## src/rtl/smg_decoder.sv

```systemverilog
// Receive-side decoder for a 6-digit common-anode multiplexed 7-segment bus.
// Samples each digit after it settles, decodes it to hex and reports full 24-bit frames.
module smg_decoder #(
  parameter int SETTLE  = 4,
  parameter int TIMEOUT = 100_000
) (
  input  logic        CLK,
  input  logic        RSTn,
  input  logic [7:0]  smg_data,
  input  logic [5:0]  scan_sig,
  output logic [23:0] number_sig,
  output logic        number_valid,
  output logic        frame_err
);

  localparam logic [0:0]  ST_IDLE    = 1'b0;
  localparam logic [0:0]  ST_COLLECT = 1'b1;
  localparam logic [7:0]  SETTLE_V   = 8'(SETTLE);
  localparam logic [7:0]  SETTLE_M1  = 8'(SETTLE - 1);
  localparam logic [16:0] TIMEOUT_M1 = 17'(TIMEOUT - 1);
  localparam logic [2:0]  NO_DIGIT   = 3'd7;

  logic [5:0]  scan_r, scan_p;
  logic [7:0]  seg_r, seg_p;
  logic [7:0]  stab;
  logic [16:0] tmo;
  logic [0:0]  state;
  logic [19:0] shadow;
  logic        err_acc;
  logic [2:0]  expect_k;
  logic [2:0]  last_digit;

  logic [2:0]  digit;
  logic        legal, blank, illegal, changed, sample;
  logic [4:0]  dec;
  logic [3:0]  nib;
  logic        bad;

  // Common-anode, active-low table with dp masked; result is {no_match, nibble}.
  function automatic logic [4:0] decode(input logic [6:0] s);
    case (s)
      7'h40: decode = 5'h00;
      7'h79: decode = 5'h01;
      7'h24: decode = 5'h02;
      7'h30: decode = 5'h03;
      7'h19: decode = 5'h04;
      7'h12: decode = 5'h05;
      7'h02: decode = 5'h06;
      7'h78: decode = 5'h07;
      7'h00: decode = 5'h08;
      7'h10: decode = 5'h09;
      7'h08: decode = 5'h0A;
      7'h03: decode = 5'h0B;
      7'h46: decode = 5'h0C;
      7'h21: decode = 5'h0D;
      7'h06: decode = 5'h0E;
      7'h0E: decode = 5'h0F;
      default: decode = 5'h10;
    endcase
  endfunction

  // NOTE: every signal driven here gets a default first so no latch is inferred.
  always_comb begin
    digit = NO_DIGIT;
    for (int i = 0; i < 6; i++) begin
      if (!scan_r[i]) digit = 3'(i);
    end
    legal   = $onehot(~scan_r);
    blank   = &scan_r;
    illegal = !legal && !blank;
    changed = {scan_r, seg_r} != {scan_p, seg_p};
    sample  = legal && !changed && (stab == SETTLE_M1);
    dec     = decode(seg_r[6:0]);
    nib     = dec[3:0];
    bad     = dec[4];
  end

  // NOTE: sequential state uses non-blocking assignments so all registers update together.
  always_ff @(posedge CLK or negedge RSTn) begin
    if (!RSTn) begin
      scan_r <= 6'h3F;
      seg_r  <= 8'hFF;
      scan_p <= 6'h3F;
      seg_p  <= 8'hFF;
      stab   <= '0;
    end else begin
      scan_r <= scan_sig;
      seg_r  <= smg_data;
      scan_p <= scan_r;
      seg_p  <= seg_r;
      if (changed || !legal)    stab <= '0;
      else if (stab != SETTLE_V) stab <= stab + 8'd1;
    end
  end

  always_ff @(posedge CLK or negedge RSTn) begin
    if (!RSTn) begin
      state        <= ST_IDLE;
      number_sig   <= '0;
      number_valid <= 1'b0;
      frame_err    <= 1'b0;
      tmo          <= '0;
      shadow       <= '0;
      err_acc      <= 1'b0;
      expect_k     <= '0;
      last_digit   <= NO_DIGIT;
    end else begin
      number_valid <= 1'b0;
      frame_err    <= 1'b0;
      case (state)
        ST_IDLE: begin
          if (sample && digit == 3'd0 && digit != last_digit) begin
            shadow[3:0] <= nib;
            err_acc     <= bad;
            expect_k    <= 3'd1;
            last_digit  <= 3'd0;
            tmo         <= '0;
            state       <= ST_COLLECT;
          end
        end
        default: begin
          if (illegal) begin
            frame_err  <= 1'b1;
            last_digit <= NO_DIGIT;
            state      <= ST_IDLE;
          end else if (sample && digit != last_digit) begin
            tmo <= '0;
            if (digit == expect_k) begin
              err_acc    <= err_acc | bad;
              expect_k   <= expect_k + 3'd1;
              last_digit <= digit;
              if (digit != 3'd5) begin
                shadow[5'(digit) * 5'd4 +: 4] <= nib;
              end else begin
                if (!(err_acc || bad)) begin
                  number_sig   <= {nib, shadow};
                  number_valid <= 1'b1;
                end else begin
                  frame_err <= 1'b1;
                end
                last_digit <= NO_DIGIT;
                state      <= ST_IDLE;
              end
            end else begin
              frame_err <= 1'b1;
              if (digit == 3'd0) begin
                shadow[3:0] <= nib;
                err_acc     <= bad;
                expect_k    <= 3'd1;
                last_digit  <= 3'd0;
              end else begin
                last_digit <= NO_DIGIT;
                state      <= ST_IDLE;
              end
            end
          end else if (tmo == TIMEOUT_M1) begin
            frame_err  <= 1'b1;
            last_digit <= NO_DIGIT;
            state      <= ST_IDLE;
          end else begin
            tmo <= tmo + 17'd1;
          end
        end
      endcase
    end
  end

endmodule

```

## config.mk

```make
export PLATFORM = ihp-sg13g2
export DESIGN_NAME = smg_decoder
export DESIGN_NICKNAME = d
export VERILOG_FILES = /design/src/rtl/smg_decoder.sv
export SDC_FILE = /design/constraint.sdc
export NUM_CORES = 1
export LEC_CHECK = 0
export BUFFER_PORTS_ARGS = -buffer_cell sg13g2_buf_2
export CELL_PAD_IN_SITES_DETAIL_PLACEMENT = 0
export CELL_PAD_IN_SITES_GLOBAL_PLACEMENT = 1
export CORE_ASPECT_RATIO = 1.75
export CORE_MARGIN = 25
export CORE_UTILIZATION = 38
export CTS_CLUSTER_SIZE = 5
export DETAILED_ROUTE_END_ITERATION = 12
export GPL_TIMING_DRIVEN = 1
export PLACE_DENSITY = 0.65
export REMOVE_ABC_BUFFERS = 1
export SYNTH_ARGS = -nofsm -noshare
export SYNTH_HDL_FRONTEND = slang
export SYNTH_SLANG_ARGS = --single-unit
```

## constraint.sdc

```tcl
create_clock -name CLK -period 2.5 [get_ports CLK]
set_input_delay 0.375 -clock CLK [delete_from_list [all_inputs] [get_ports CLK]]
set_output_delay 0.375 -clock CLK [all_outputs]
set_load 0.01 [all_outputs]
```

Yosys cells after proc, flatten, opt, wreduce, memory -nomap -nowiden
Index checks and enable logic that the tools add are counted.
- output and inout port bits: 26
- logic and storage cells: 145
- register bits after elaboration: 107
- input port bits: 16
- add/sub/neg operators: 9
- muxes and demuxes: 63
- reductions and logical operators: 22
- equality and inequality tests: 29
- bitwise gates (word level): 5
- shift operators: 2
- operators with widths (cell ; number):
    $mux W17 ; 5
    $pmux W5 S16 ; 1
    $mux W3 ; 20
    $eq A7 B7 Y1 const B ; 4
    $mux W4 ; 7
    $mux W1 ; 27
    $eq A7 B5 Y1 const B ; 3
    $eq A7 B6 Y1 const B ; 3
    $bwmux W20 ; 1
    $shift A4 B7 Y20 const A ; 1
    $shiftx A4 B7 Y20 ; 1
    $add A17 B1 Y17 const B ; 1
    $eq A17 B17 Y1 const B ; 1
    $mux W8 ; 2
    $eq A7 B2 Y1 const B ; 2
    $eq A7 B4 Y1 const B ; 2
    $ne A14 B14 Y1 ; 1
    $reduce_and A6 Y1 ; 2
    $reduce_and A5 Y1 ; 2
    $add A8 B1 Y8 const B ; 1
    $eq A8 B2 Y1 const B ; 1
    $ne A8 B3 Y1 const B ; 1
    $eq A7 B3 Y1 const B ; 1
    $logic_not A7 Y1 ; 1
    other kinds (25) ; 39

Depth between registers and ports, before layout
Gate-level depths: netlist (run 1).
- word-level depth: 14
- mapped depth: 13
- depth with buffers taken out: 7

Worst setup path before layout (run 1)
Ideal clock, no wire load.
- path type: reg-to-reg
- start: register seg_r[1]
- end: register number_sig[10]
- setup time: 0.118 ns
- required time: 2.382 ns
- cell stages (with the launch flop): 11
- data arrival time: 1.475 ns
- path slack: 0.906 ns
- path through: dfrbpq_1 > buf_8 > xor2_1 > nor4_1 > and4_1 > and4_1 > and2_2 > nand4_1 > buf_4 > buf_8 > mux2_1
- cells in the longest elaborated chain, start to end: 6
- elaborated cells between the ends (all ways): 25
- classes of those cells: 16 x eq/ne; 1 x mux; 1 x bitwise; 7 x reduce/logical
- RTL lines (item ; line ; RTL):
    from (decl) ; 24 ; logic [7:0] seg_r, seg_p;
    from (signal assigned) ; 88 ; seg_r <= smg_data;
    parallel branches: the longest is 5 deep, another holds $pmux W5 S16 ; - ;
    $reduce_and A6 Y1 (no source line) * ; - ;
    to (signal assigned) ; 136 ; number_sig <= {nib, shadow};
    to (decl) ; 11 ; output logic [23:0] number_sig,
Every way passes the cells marked *.
A chain may end at the register's enable or synchronous reset.

Worst setup path in the final report (run 1)
- start: register scan_r[3]
- end: register shadow[12]
- cells in the longest elaborated chain, start to end: 9
- elaborated cells between the ends (all ways): 26
- classes of those cells: 4 x add/sub; 5 x eq/ne; 2 x shift; 4 x mux; 2 x bitwise; 9 x reduce/logical
- RTL lines (item ; line ; RTL):
    from (decl) ; 23 ; logic [5:0] scan_r, scan_p;
    from (signal assigned) ; 87 ; scan_r <= scan_sig;
    $not A6 Y6 ; 68 ; legal = $onehot(~scan_r);
    $add A1 B1 Y2 (not written as such) ; 68 ;
    $add A2 B2 Y3 (not written as such) ; 68 ;
    $add A3 B2 Y3 (not written as such) ; 68 ;
    $eq A3 B1 Y1 ; 68 ;
    $logic_and A1 B1 Y1 / $logic_not A1 Y1 (equally long branches) ; 72, 70 ;
    $logic_and A1 B1 Y1 (on tied branches) ; 72, 70 ;
    $logic_and A1 B1 Y1 / $not A1 Y1 (equally long branches) ; - ;
    $reduce_and A5 Y1 (no source line) ; - ;
    to (signal, indexed assignment) ; 133 ; shadow[5'(digit) * 5'd4 +: 4] <= nib;
    to (decl) ; 28 ; logic [19:0] shadow;
Parallel ways exist; a longest one is shown, timed or not.

==> results of run 1 <==
-- cell type report --
type	count	area [um^2]	area share, %
flip-flops and latches	107	5240	47.3
multi-input cells	366	4120	37.2
inverters	41	223	2.02
repair buffers	86	706	6.37
clock inverters	5	27.2	0.246
clock buffers	17	749	6.77
-- power by group through the flow --
stage                     combinational, uW  clock [uW]  sequential [uW]
after floorplan                        55.6           0             2360
after global placement                  122           0             2360
after detailed placement                123           0             2360
after CTS                               124        1480             2330
after global routing                    137        1540             2340
final                                   123        1450             2330
-- sequential cells by signal, indices dropped and copies added (netlist names) --
signal / count
scan_r: 6
number_valid: 1
last_digit: 3
frame_err: 1
shadow: 20
scan_p: 6
stab: 8
state: 1
err_acc: 1
expect_k: 3
tmo: 17
number_sig: 24
seg_r: 8
seg_p: 8
-- worst reg2reg max path: cells and delay by family (launching register included) --
family	cells	stage delay [ns]
flip-flops	1	0.25
AND/OR/NAND/NOR	6	1.21
buffers and inverters	2	0.36
multiplexers	1	0.22
-- worst paths after layout --
kind	start	to	slack, ns
setup / recovery	scan_r[3]$_DFF_PN1_	shadow[12]$_DFFE_PN0P_	0.33
hold / removal	scan_sig[4]	scan_r[4]$_DFF_PN1_	0.18
setup reg to reg	scan_r[3]$_DFF_PN1_	shadow[12]$_DFFE_PN0P_	0.33
hold reg to reg	seg_r[1]$_DFF_PN1_	seg_p[1]$_DFF_PN1_	0.21
max in group asynchronous	RSTn	stab[7]$_DFFE_PN0P_	1.57
min in group asynchronous	RSTn	tmo[16]$_DFFE_PN0P_	0.30
-- metal layers --
| layer | vias up | part of all wire, % | global-route usage (%) |
|---|---|---|---|
| Metal1 | 2147 | - | - |
| Metal2 | 1899 | 56 | 14.6 |
| Metal3 | 84 | 40 | 7.39 |
| Metal4 | 2 | 4.4 | 0.644 |
| Metal5 | - | 0.011 | 0 |
-- placed cells by master (no fill, tap or decap), types with 19 or more instances in the layout --
cell type | Yosys | final
and2_1 | 19 | 19
dfrbpq_1 | 107 | 107
inv_1 | 41 | 46
mux2_1 | 50 | 50
nand2_1 | 21 | 21
a21oi_1 | 26 | 26
buf_2 | 12 | 45
a22oi_1 | 20 | 20
o21ai_1 | 29 | 29
nor2_1 | 42 | 42
buf_1 | 18 | 41
-- logic make-up (layout without fill, tap and decap cells) --
logic type	after synthesis	in the layout	synth area share, %
muxes	50	50	9.02
buffers and inverters	84	149	6.84
DFF	107	107	52.1
xor gates and xnor gates	24	24	3.47
AOI/OAI and AO/OA	89	89	9.05
and+or+nand+nor	203	203	19.5
-- stage by stage --
stage	area, um^2	utilization, %	TNS [ns]	power (uW)	std cells
5_1_grt	11100	42.7	0	4010	622
2_1_floorplan	9590	-	-10.0	2420	514
6_report	11100	42.7	0	3900	622
3_3_place_gp	10300	39.7	0	2480	600
3_5_place_dp	10300	39.7	0	2480	600
4_1_cts	11100	42.7	0	3940	622
==> flow_metrics.tcl, run 1 <==
set metrics [dict create \
    cts_made_buffers 17 \
    wl_metal4_um 794 \
    worst-path-stages 9 \
    seqPwrFrac_pct 59.8 \
    synth.distinct_cells 35 \
    ant_nets 0 \
    routed_wirelength_um 17900 \
    num_rows 56 \
    synth_warnings 1 \
    metal3_length_um 7160 \
    ios 42 \
    drive_gt1_share_pct 11.7 \
    holdPathStages 2 \
    clock_skew_ns 0.0178 \
    grt_pass1_wl_um 28400 \
    setup_viol 0 \
    synth_seq_area_share_pct 52.1 \
    cpMaxStageDelayCell "nand4_1" \
    grt_max_degree 17 \
    p_leak_uw 0.984 \
    dr.first_iter.drc_count 257 \
    synth-seq-cells 107 \
    synth_top_area_cell "dfrbpq_1" \
    port_buffers 41 \
    core_um2 25900 \
    power_density_nw_per_um2 353 \
    dieHeight_um 265 \
    routabilityCongestion 0.496 \
    drc 0 \
    n_antenna_cell 0 \
    violations "fanout limit" \
    syn_inst 557 \
    crit_buf_inv 2 \
    fillers 1563 \
    clkPwrFrac_pct 37.0 \
    clk_pin_slew_worst_paths_ns 0.03 \
    postCtsSetupBuffers 0 \
    max-vdd-ir-drop_mv 7.58 \
    maxCapViolCount 0 \
    layout_setup_ws_ns 0.333 \
    fin_crit_ns 2.17 \
    p_sw_uw 573 \
    reg2regPathDepth 9 \
    drt-metal2-wl_um 9940 \
    path_delay_family "simple AND/OR/NAND/NOR gates" \
    switching_share_pct 14.7 \
    ys.flop_type "dfrbpq_1" \
    nNetsFinal 635 \
    area_delta_synth_final_pct 10.1 \
    via_per_inst 6.64 \
    pwr-share-comb_pct 3.2 \
    via_count 4132 \
    post-place-ws_ns 0.361 \
    grt_use_total_pct 5.41 \
    relSlewSlack_pct 82.5 \
    cts_resized 0 \
    max_freq_ghz 0.461 \
    h-tree-depth 4 \
    grt_setup_unrepaired "false" \
    holdWs_ns 0.185 \
    dieArea_um2 45900 \
    drv_fanout 1 \
    synth_top_area_share_pct 52.1 \
    hp-class "in -> reg" \
    synth_area_leaders "dfrbpq_1 52%, mux2_1 9.0%, nor2_1 3.0%, o21ai_1 2.6%, a21oi_1 2.3%" \
    end_kind "flip-flop" \
    cts_tree "done" \
    worstPathArrival_ns 2.35 \
    antenna_found_initial 0 \
    cts_buffer_depth 2 \
    clock_latency_ns 0.31 \
    worstSetupPathType "reg -> reg" \
    syn_area_per_cell_um2 18.0 \
    hold_viol 0 \
    synth.most_common_cell "dfrbpq_1" \
    fin_crit_sh_pct 86.7 \
    synth_area_um2 10100 \
    first_global_vias 4186 \
    max_stage_delay_ns 0.39 \
    critical_path.cell_chain "buf_1 -> or4_1 -> or4_1 -> nand4_1 -> nand2_1 -> buf_1 -> and2_1 -> nand4_1 -> mux2_1" \
    hpwl_um 14200 \
    post_drt_wl_per_cell_um 28.8 \
    synth_common_cells "107 x dfrbpq_1, 50 x mux2_1, 42 x nor2_1" \
    grt-ovfl-total 0 \
    nWellTaps 0 \
    internal_power_uw 3330 \
    start_kind "flip-flop" \
    drtPass1Iterations 4 \
    outcome "finished, violations left" \
    clkSinkCount 107 \
    cp.required_ns 2.68 \
    final_max_slew_viol_count 0 \
    start_util_pct 38.8 \
    ctsHoldBuffers 0 \
    die_w_um 173 \
    cts-root-buf "buf_8" \
    cp_max_fo 7 \
    tightest_slew_ns 0.439 \
]
No activity file was read; power rests on OpenSTA's default activity.
==> run 2: changes to the inputs <==
--- a/config.mk
+++ b/config.mk
@@ -10,11 +10,11 @@
 export CELL_PAD_IN_SITES_GLOBAL_PLACEMENT = 1
 export CORE_ASPECT_RATIO = 1.75
 export CORE_MARGIN = 25
-export CORE_UTILIZATION = 38
+export CORE_UTILIZATION = 45
 export CTS_CLUSTER_SIZE = 5
 export DETAILED_ROUTE_END_ITERATION = 12
 export GPL_TIMING_DRIVEN = 1
-export PLACE_DENSITY = 0.65
+export PLACE_DENSITY = 0.76
 export REMOVE_ABC_BUFFERS = 1
 export SYNTH_ARGS = -nofsm -noshare
 export SYNTH_HDL_FRONTEND = slang
==> run 2 against run 1 <==
  * The run still ends with fanout limit unresolved
  * Core utilization grew 8.8 points
  * Cell area grew 0.70%
  * Clock power is essentially flat
  * Count of clock-buffer cells in the layout is the same
  * First-iteration DRC count grew 20%
  * Critical path depth grew 1
  * Sequential power is essentially flat
  * Global-route usage grew 0.84 points
  * Critical path type unchanged
  * Largest power group unchanged
==> flow_metrics.tcl, run 2 (synthesized netlist as in run 1, its figures left out) <==
set metrics [dict create \
    p_leak_uw 0.722 \
    clock_latency_ns 0.30 \
    worstSetupPathType "reg -> reg" \
    worstPathArrival_ns 2.44 \
    fin_crit_ns 2.27 \
    violations "fanout limit" \
    seq_area_um2 5240 \
    via_per_inst 6.75 \
    cp_max_fo 8 \
    tightest_slew_ns 0.458 \
    clk_pin_slew_worst_paths_ns 0.03 \
    ant_nets 0 \
    cts_resized 0 \
    grt_use_total_pct 6.25 \
    post_drt_wl_per_cell_um 28.5 \
    cts_tree "done" \
    dieHeight_um 248 \
    reg2reg_slack_ns 0.23 \
    hp-class "in -> reg" \
    via_count 4253 \
    fin_crit_sh_pct 90.6 \
    maxCapViolCount 0 \
    port_buffers 41 \
    routed_wirelength_um 18000 \
    top_regs "number_sig: 24 flops, shadow: 20 flops, tmo: 17 flops" \
    setup_viol 0 \
    rr_startpoint "scan_r[0]$_DFF_PN1_" \
    clkSinkCount 107 \
    cts_made_buffers 17 \
    worstSetupStartpoint "scan_r[0]$_DFF_PN1_" \
    grt-ovfl-total 0 \
    drtPass1Iterations 4 \
    multi_input_area_um2 4120 \
    instances_no_fill 630 \
    drv_fanout 1 \
    n_antenna_cell 0 \
    cts-root-buf "buf_8" \
    hpwl_um 14200 \
    power_density_nw_per_um2 350 \
    dr.first_iter.drc_count 309 \
    reg2regPathDepth 10 \
    die_w_um 163 \
    nNetsFinal 643 \
    nWellTaps 0 \
    grt_pass1_wl_um 28400 \
    area_delta_synth_final_pct 10.9 \
    start_kind "flip-flop" \
    critical_path.cell_chain "nand2b_1 -> a221oi_1 -> buf_2 -> nand2b_1 -> a221oi_1 -> buf_1 -> buf_1 -> inv_1 -> or3_1 -> mux2_1" \
    reg2reg_to "shadow[17]$_DFFE_PN0P_" \
    cp.required_ns 2.68 \
    antenna_found_initial 0 \
    grt_setup_unrepaired "false" \
    first_global_vias 4141 \
    routabilityCongestion 0.513 \
    cts_buffer_depth 2 \
    max_stage_delay_ns 0.28 \
    fillers 1188 \
    outcome "finished, violations left" \
    start_util_pct 46.4 \
    relSlewSlack_pct 81.7 \
    cpMaxStageDelayCell "a221oi_1" \
    post-place-ws_ns 0.173 \
    drc 0 \
    layout_setup_ws_ns 0.235 \
    dp.cells 605 \
    final_max_slew_viol_count 0 \
    drive_gt1_share_pct 11.9 \
    core_um2 21700 \
    num_rows 51 \
    crit_path_end "shadow[17]$_DFFE_PN0P_" \
    dieArea_um2 40400 \
    max-vdd-ir-drop_mv 3.41 \
    max_freq_ghz 0.441 \
    largest_reg_flops 24 \
    grt_max_degree 17 \
    ios 42 \
    h-tree-depth 4 \
    final_common_cell "dfrbpq_1" \
    final_cell_mix "107 x dfrbpq_1, 50 x mux2_1, 47 x buf_1" \
    end_kind "flip-flop" \
    regMostFlops "number_sig" \
    hold_viol 0 \
    clock_skew_ns 0.00974 \
]
## run 2: cell count changes in the layout (fill, tap and decap cells not counted)
cell,delta
buf_4,+3
buf_1,+6
buf_2,-1
## run 2: power breakdown
group | total, uW | switching, uW | internal, uW
registers | 2340 | 13.5 | 2320
logic | 124 | 78.6 | 45.1
clock network | 1440 | 480 | 963
total | 3900 | 572 | 3330
## run 2: critical path: cells and delay by family, from the launching register on
kind / cells / cell delay [ns]
buffers and inverters: 4 / 0.66
and+or+nand+nor: 3 / 0.56
AOI/OAI and AO/OA: 2 / 0.51
DFF: 1 / 0.26
muxes: 1 / 0.17
## run 2: stage by stage
| stage | TNS, ns | area [um^2] | hold WS (ns) | utilization [%] | power, uW |
|---|---|---|---|---|---|
| 2_1_floorplan | -10.0 | 9590 | 0.201 | - | 2420 |
| 3_3_place_gp | 0 | 10300 | 0.208 | 47.8 | 2470 |
| 3_5_place_dp | 0 | 10300 | 0.212 | 47.8 | 2480 |
| 4_1_cts | 0 | 11100 | 0.165 | 51.4 | 3930 |
| 5_1_grt | 0 | 11100 | 0.132 | 51.5 | 4010 |
| 6_report | 0 | 11100 | 0.178 | 51.5 | 3900 |
## run 2: final cells by class
class	count	share of cell area [%]
clock inverter	5	0.244
inverter	41	2.00
multi-input combinational	366	37.0
timing repair buffer	94	7.03
clock buffer	17	6.72
sequential	107	47.0
## run 2: worst min-delay path by stage
stage	from	end	cells past startpoint
6_report	smg_data[0]	seg_r[0]$_DFF_PN1_	2
2_1_floorplan	seg_r[7]$_DFF_PN1_	seg_p[7]$_DFF_PN1_	0
5_1_grt	smg_data[0]	seg_r[0]$_DFF_PN1_	2
3_5_place_dp	seg_r[7]$_DFF_PN1_	seg_p[7]$_DFF_PN1_	0
3_3_place_gp	seg_r[7]$_DFF_PN1_	seg_p[7]$_DFF_PN1_	0
4_1_cts	smg_data[0]	seg_r[0]$_DFF_PN1_	2
## run 2: timing repair
action,4_1_cts,5_1_grt
hold buffers,0,0
setup buffers,0,3
setup endpoints to repair,0,8
## run 2: metal layers
metal   up-vias  part of all wire (%)  wire length [um]  global-route usage, %
Metal1     2171                     -                 -                      -
Metal4        2                   4.2               756                 0.0776
Metal2     1930                    57             10200                   17.7
Metal3      150                    39              6940                   8.21
Metal5        -                  0.11                20                      0
==> run 3: changes to the inputs <==
--- a/config.mk
+++ b/config.mk
@@ -8,7 +8,7 @@
 export BUFFER_PORTS_ARGS = -buffer_cell sg13g2_buf_2
 export CELL_PAD_IN_SITES_DETAIL_PLACEMENT = 0
 export CELL_PAD_IN_SITES_GLOBAL_PLACEMENT = 1
-export CORE_ASPECT_RATIO = 1.75
+export CORE_ASPECT_RATIO = 1.25
 export CORE_MARGIN = 25
 export CORE_UTILIZATION = 45
 export CTS_CLUSTER_SIZE = 5
==> run 3 against run 2 <==
  * Largest power group unchanged
  * Worst setup slack lost 0.0043 ns
  * Critical path depth shrank 3
  * Cell area shrank 0.98%
  * Sequential cell count is the same
  * Critical endpoint is now shadow[12]$_DFFE_PN0P_
  * Combinational power shrank 4%
  * Highest routed layer is now Metal4
  * Via count shrank 2.6%
  * Clock skew grew 0.0062 ns
  * First-iteration DRC count shrank 20%
  * Sequential share of layout area grew 0.46 points
  * The run still ends with fanout limit unresolved
  * Die area shrank 1.2%
  * Register-to-register slack is essentially flat
==> flow_metrics.tcl, run 3 (synthesized netlist as in run 1, its figures left out) <==
set metrics [dict create \
    post-place-ws_ns 0.275 \
    ant_nets 0 \
    via_count 4143 \
    post_drt_wl_per_cell_um 28.0 \
    instances_no_fill 618 \
    worstSetupPathType "reg -> reg" \
    clk_pin_slew_worst_paths_ns 0.03 \
    layout_setup_ws_ns 0.230 \
    cts_buffer_depth 2 \
    routed_wirelength_um 17300 \
    end_kind "flip-flop" \
    antenna_found_initial 0 \
    dieArea_um2 39900 \
    die_w_um 184 \
    grt_max_degree 17 \
    clkSinkCount 107 \
    holdWs_ns 0.188 \
    cts_made_buffers 17 \
    via_per_inst 6.70 \
    metal2_usage_pct 15.2 \
    first_global_vias 4158 \
    dr.first_iter.drc_count 248 \
    grt-ovfl-total 0 \
    area_delta_synth_final_pct 9.82 \
    final_common_cell "dfrbpq_1" \
    hpwl_um 13500 \
    dp.cells 596 \
    final_max_slew_viol_count 0 \
    grt_use_total_pct 5.94 \
    relSlewSlack_pct 80.2 \
    ios 42 \
    outcome "finished, violations left" \
    regMostFlops "number_sig" \
    grt_setup_unrepaired "false" \
    max_freq_ghz 0.441 \
    nNetsFinal 631 \
    power_density_nw_per_um2 352 \
    worstPathArrival_ns 2.45 \
    clock_skew_ns 0.0159 \
    cts-root-buf "buf_8" \
    cpMaxStageDelayCell "a221oi_1" \
    drv_fanout 1 \
    violations "fanout limit" \
    routabilityCongestion 0.514 \
    cp_max_fo 8 \
    metal3_usage_pct 9.15 \
    dieHeight_um 217 \
    n_antenna_cell 0 \
    hold_viol 0 \
    final_cell_mix "107 x dfrbpq_1, 50 x mux2_1, 46 x inv_1" \
    fin_area_um2 11000 \
    max_stage_delay_ns 0.45 \
    h-tree-depth 4 \
    p_leak_uw 0.722 \
    hp-class "in -> reg" \
    drtPass1Iterations 4 \
    top_regs "number_sig: 24 flops, shadow: 20 flops, tmo: 17 flops" \
    critical_path.cell_chain "nand2b_1 -> a221oi_1 -> nand2b_1 -> a221oi_1 -> buf_1 -> nand4_1 -> mux2_1" \
    num_rows 43 \
    maxCapViolCount 0 \
    largest_reg_flops 24 \
    clock_latency_ns 0.30 \
    fin_crit_ns 2.27 \
    grt_pass1_wl_um 27400 \
    use_metal4_pct 0.0442 \
    ctsHoldBuffers 0 \
    start_kind "flip-flop" \
    fin_crit_sh_pct 90.8 \
    place_area_um2 10300 \
    nWellTaps 0 \
    drive_gt1_share_pct 11.7 \
    cp.required_ns 2.68 \
    tightest_slew_ns 0.495 \
    postCtsSetupBuffers 0 \
    setup_viol 0 \
    cts_resized 0 \
    drc 0 \
    port_buffers 41 \
    fin_tns_setup_ns 0 \
    grt-busiest-layer "Metal2" \
    core_um2 21600 \
    start_util_pct 46.5 \
    max-vdd-ir-drop_mv 3.42 \
    cts_tree "done" \
]
## run 3: cell count changes in the layout (fill, tap and decap cells not counted)
cell,before,now
buf_4,3,0
buf_1,47,38
## run 3: layout make-up
cell class | instances | area [um^2]
Inverter | 41 | 223
Sequential cell | 107 | 5240
Clock buffer | 17 | 749
Fill cell | 1211 | 10600
Multi-Input combinational cell | 366 | 4120
Timing Repair Buffer | 82 | 675
Clock inverter | 5 | 27.2
## run 3: through the flow
| stage | utilization [%] | total power [uW] |
|---|---|---|
| global route | 51.1 | 4000 |
| CTS | 51.1 | 3920 |
| detailed placement | 47.5 | 2480 |
| global placement | 47.5 | 2470 |
| floorplan | - | 2420 |
| finish | 51.1 | 3890 |
## run 3: path summary, 6_finish.rpt
check,start,endpoint,slack [ns],cells past startpoint
setup / recovery,scan_r[1]$_DFF_PN1_,shadow[12]$_DFFE_PN0P_,0.23,7
setup reg to reg,scan_r[1]$_DFF_PN1_,shadow[12]$_DFFE_PN0P_,0.23,7
hold / removal,scan_sig[4],scan_r[4]$_DFF_PN1_,0.19,2
min in group asynchronous,RSTn,number_sig[18]$_DFFE_PN0P_,0.34,1
max in group asynchronous,RSTn,expect_k[1]$_DFFE_PN0P_,1.49,4
hold reg to reg,seg_r[7]$_DFF_PN1_,seg_p[7]$_DFF_PN1_,0.22,0
## run 3: power breakdown
group | internal, uW | total [uW] | switching [uW]
clock network | 964 | 1440 | 471
registers | 2320 | 2340 | 15.2
logic | 43.3 | 119 | 75.8
## run 3: worst max-delay path: cells and delay by family, from the launching register on
family                 cells  cell delay (ns)
AO/OA/AOI/OAI              2             0.79
AND/OR/NAND/NOR            3             0.70
flip-flops                 1             0.23
buffers and inverters      1             0.21
multiplexers               1             0.21
## run 3: routing by layer
layer,wire length [um],vias to the layer above
Metal2,9060,1902
Metal4,517,0
Metal1,-,2144
Metal5,0,-
Metal3,7710,97
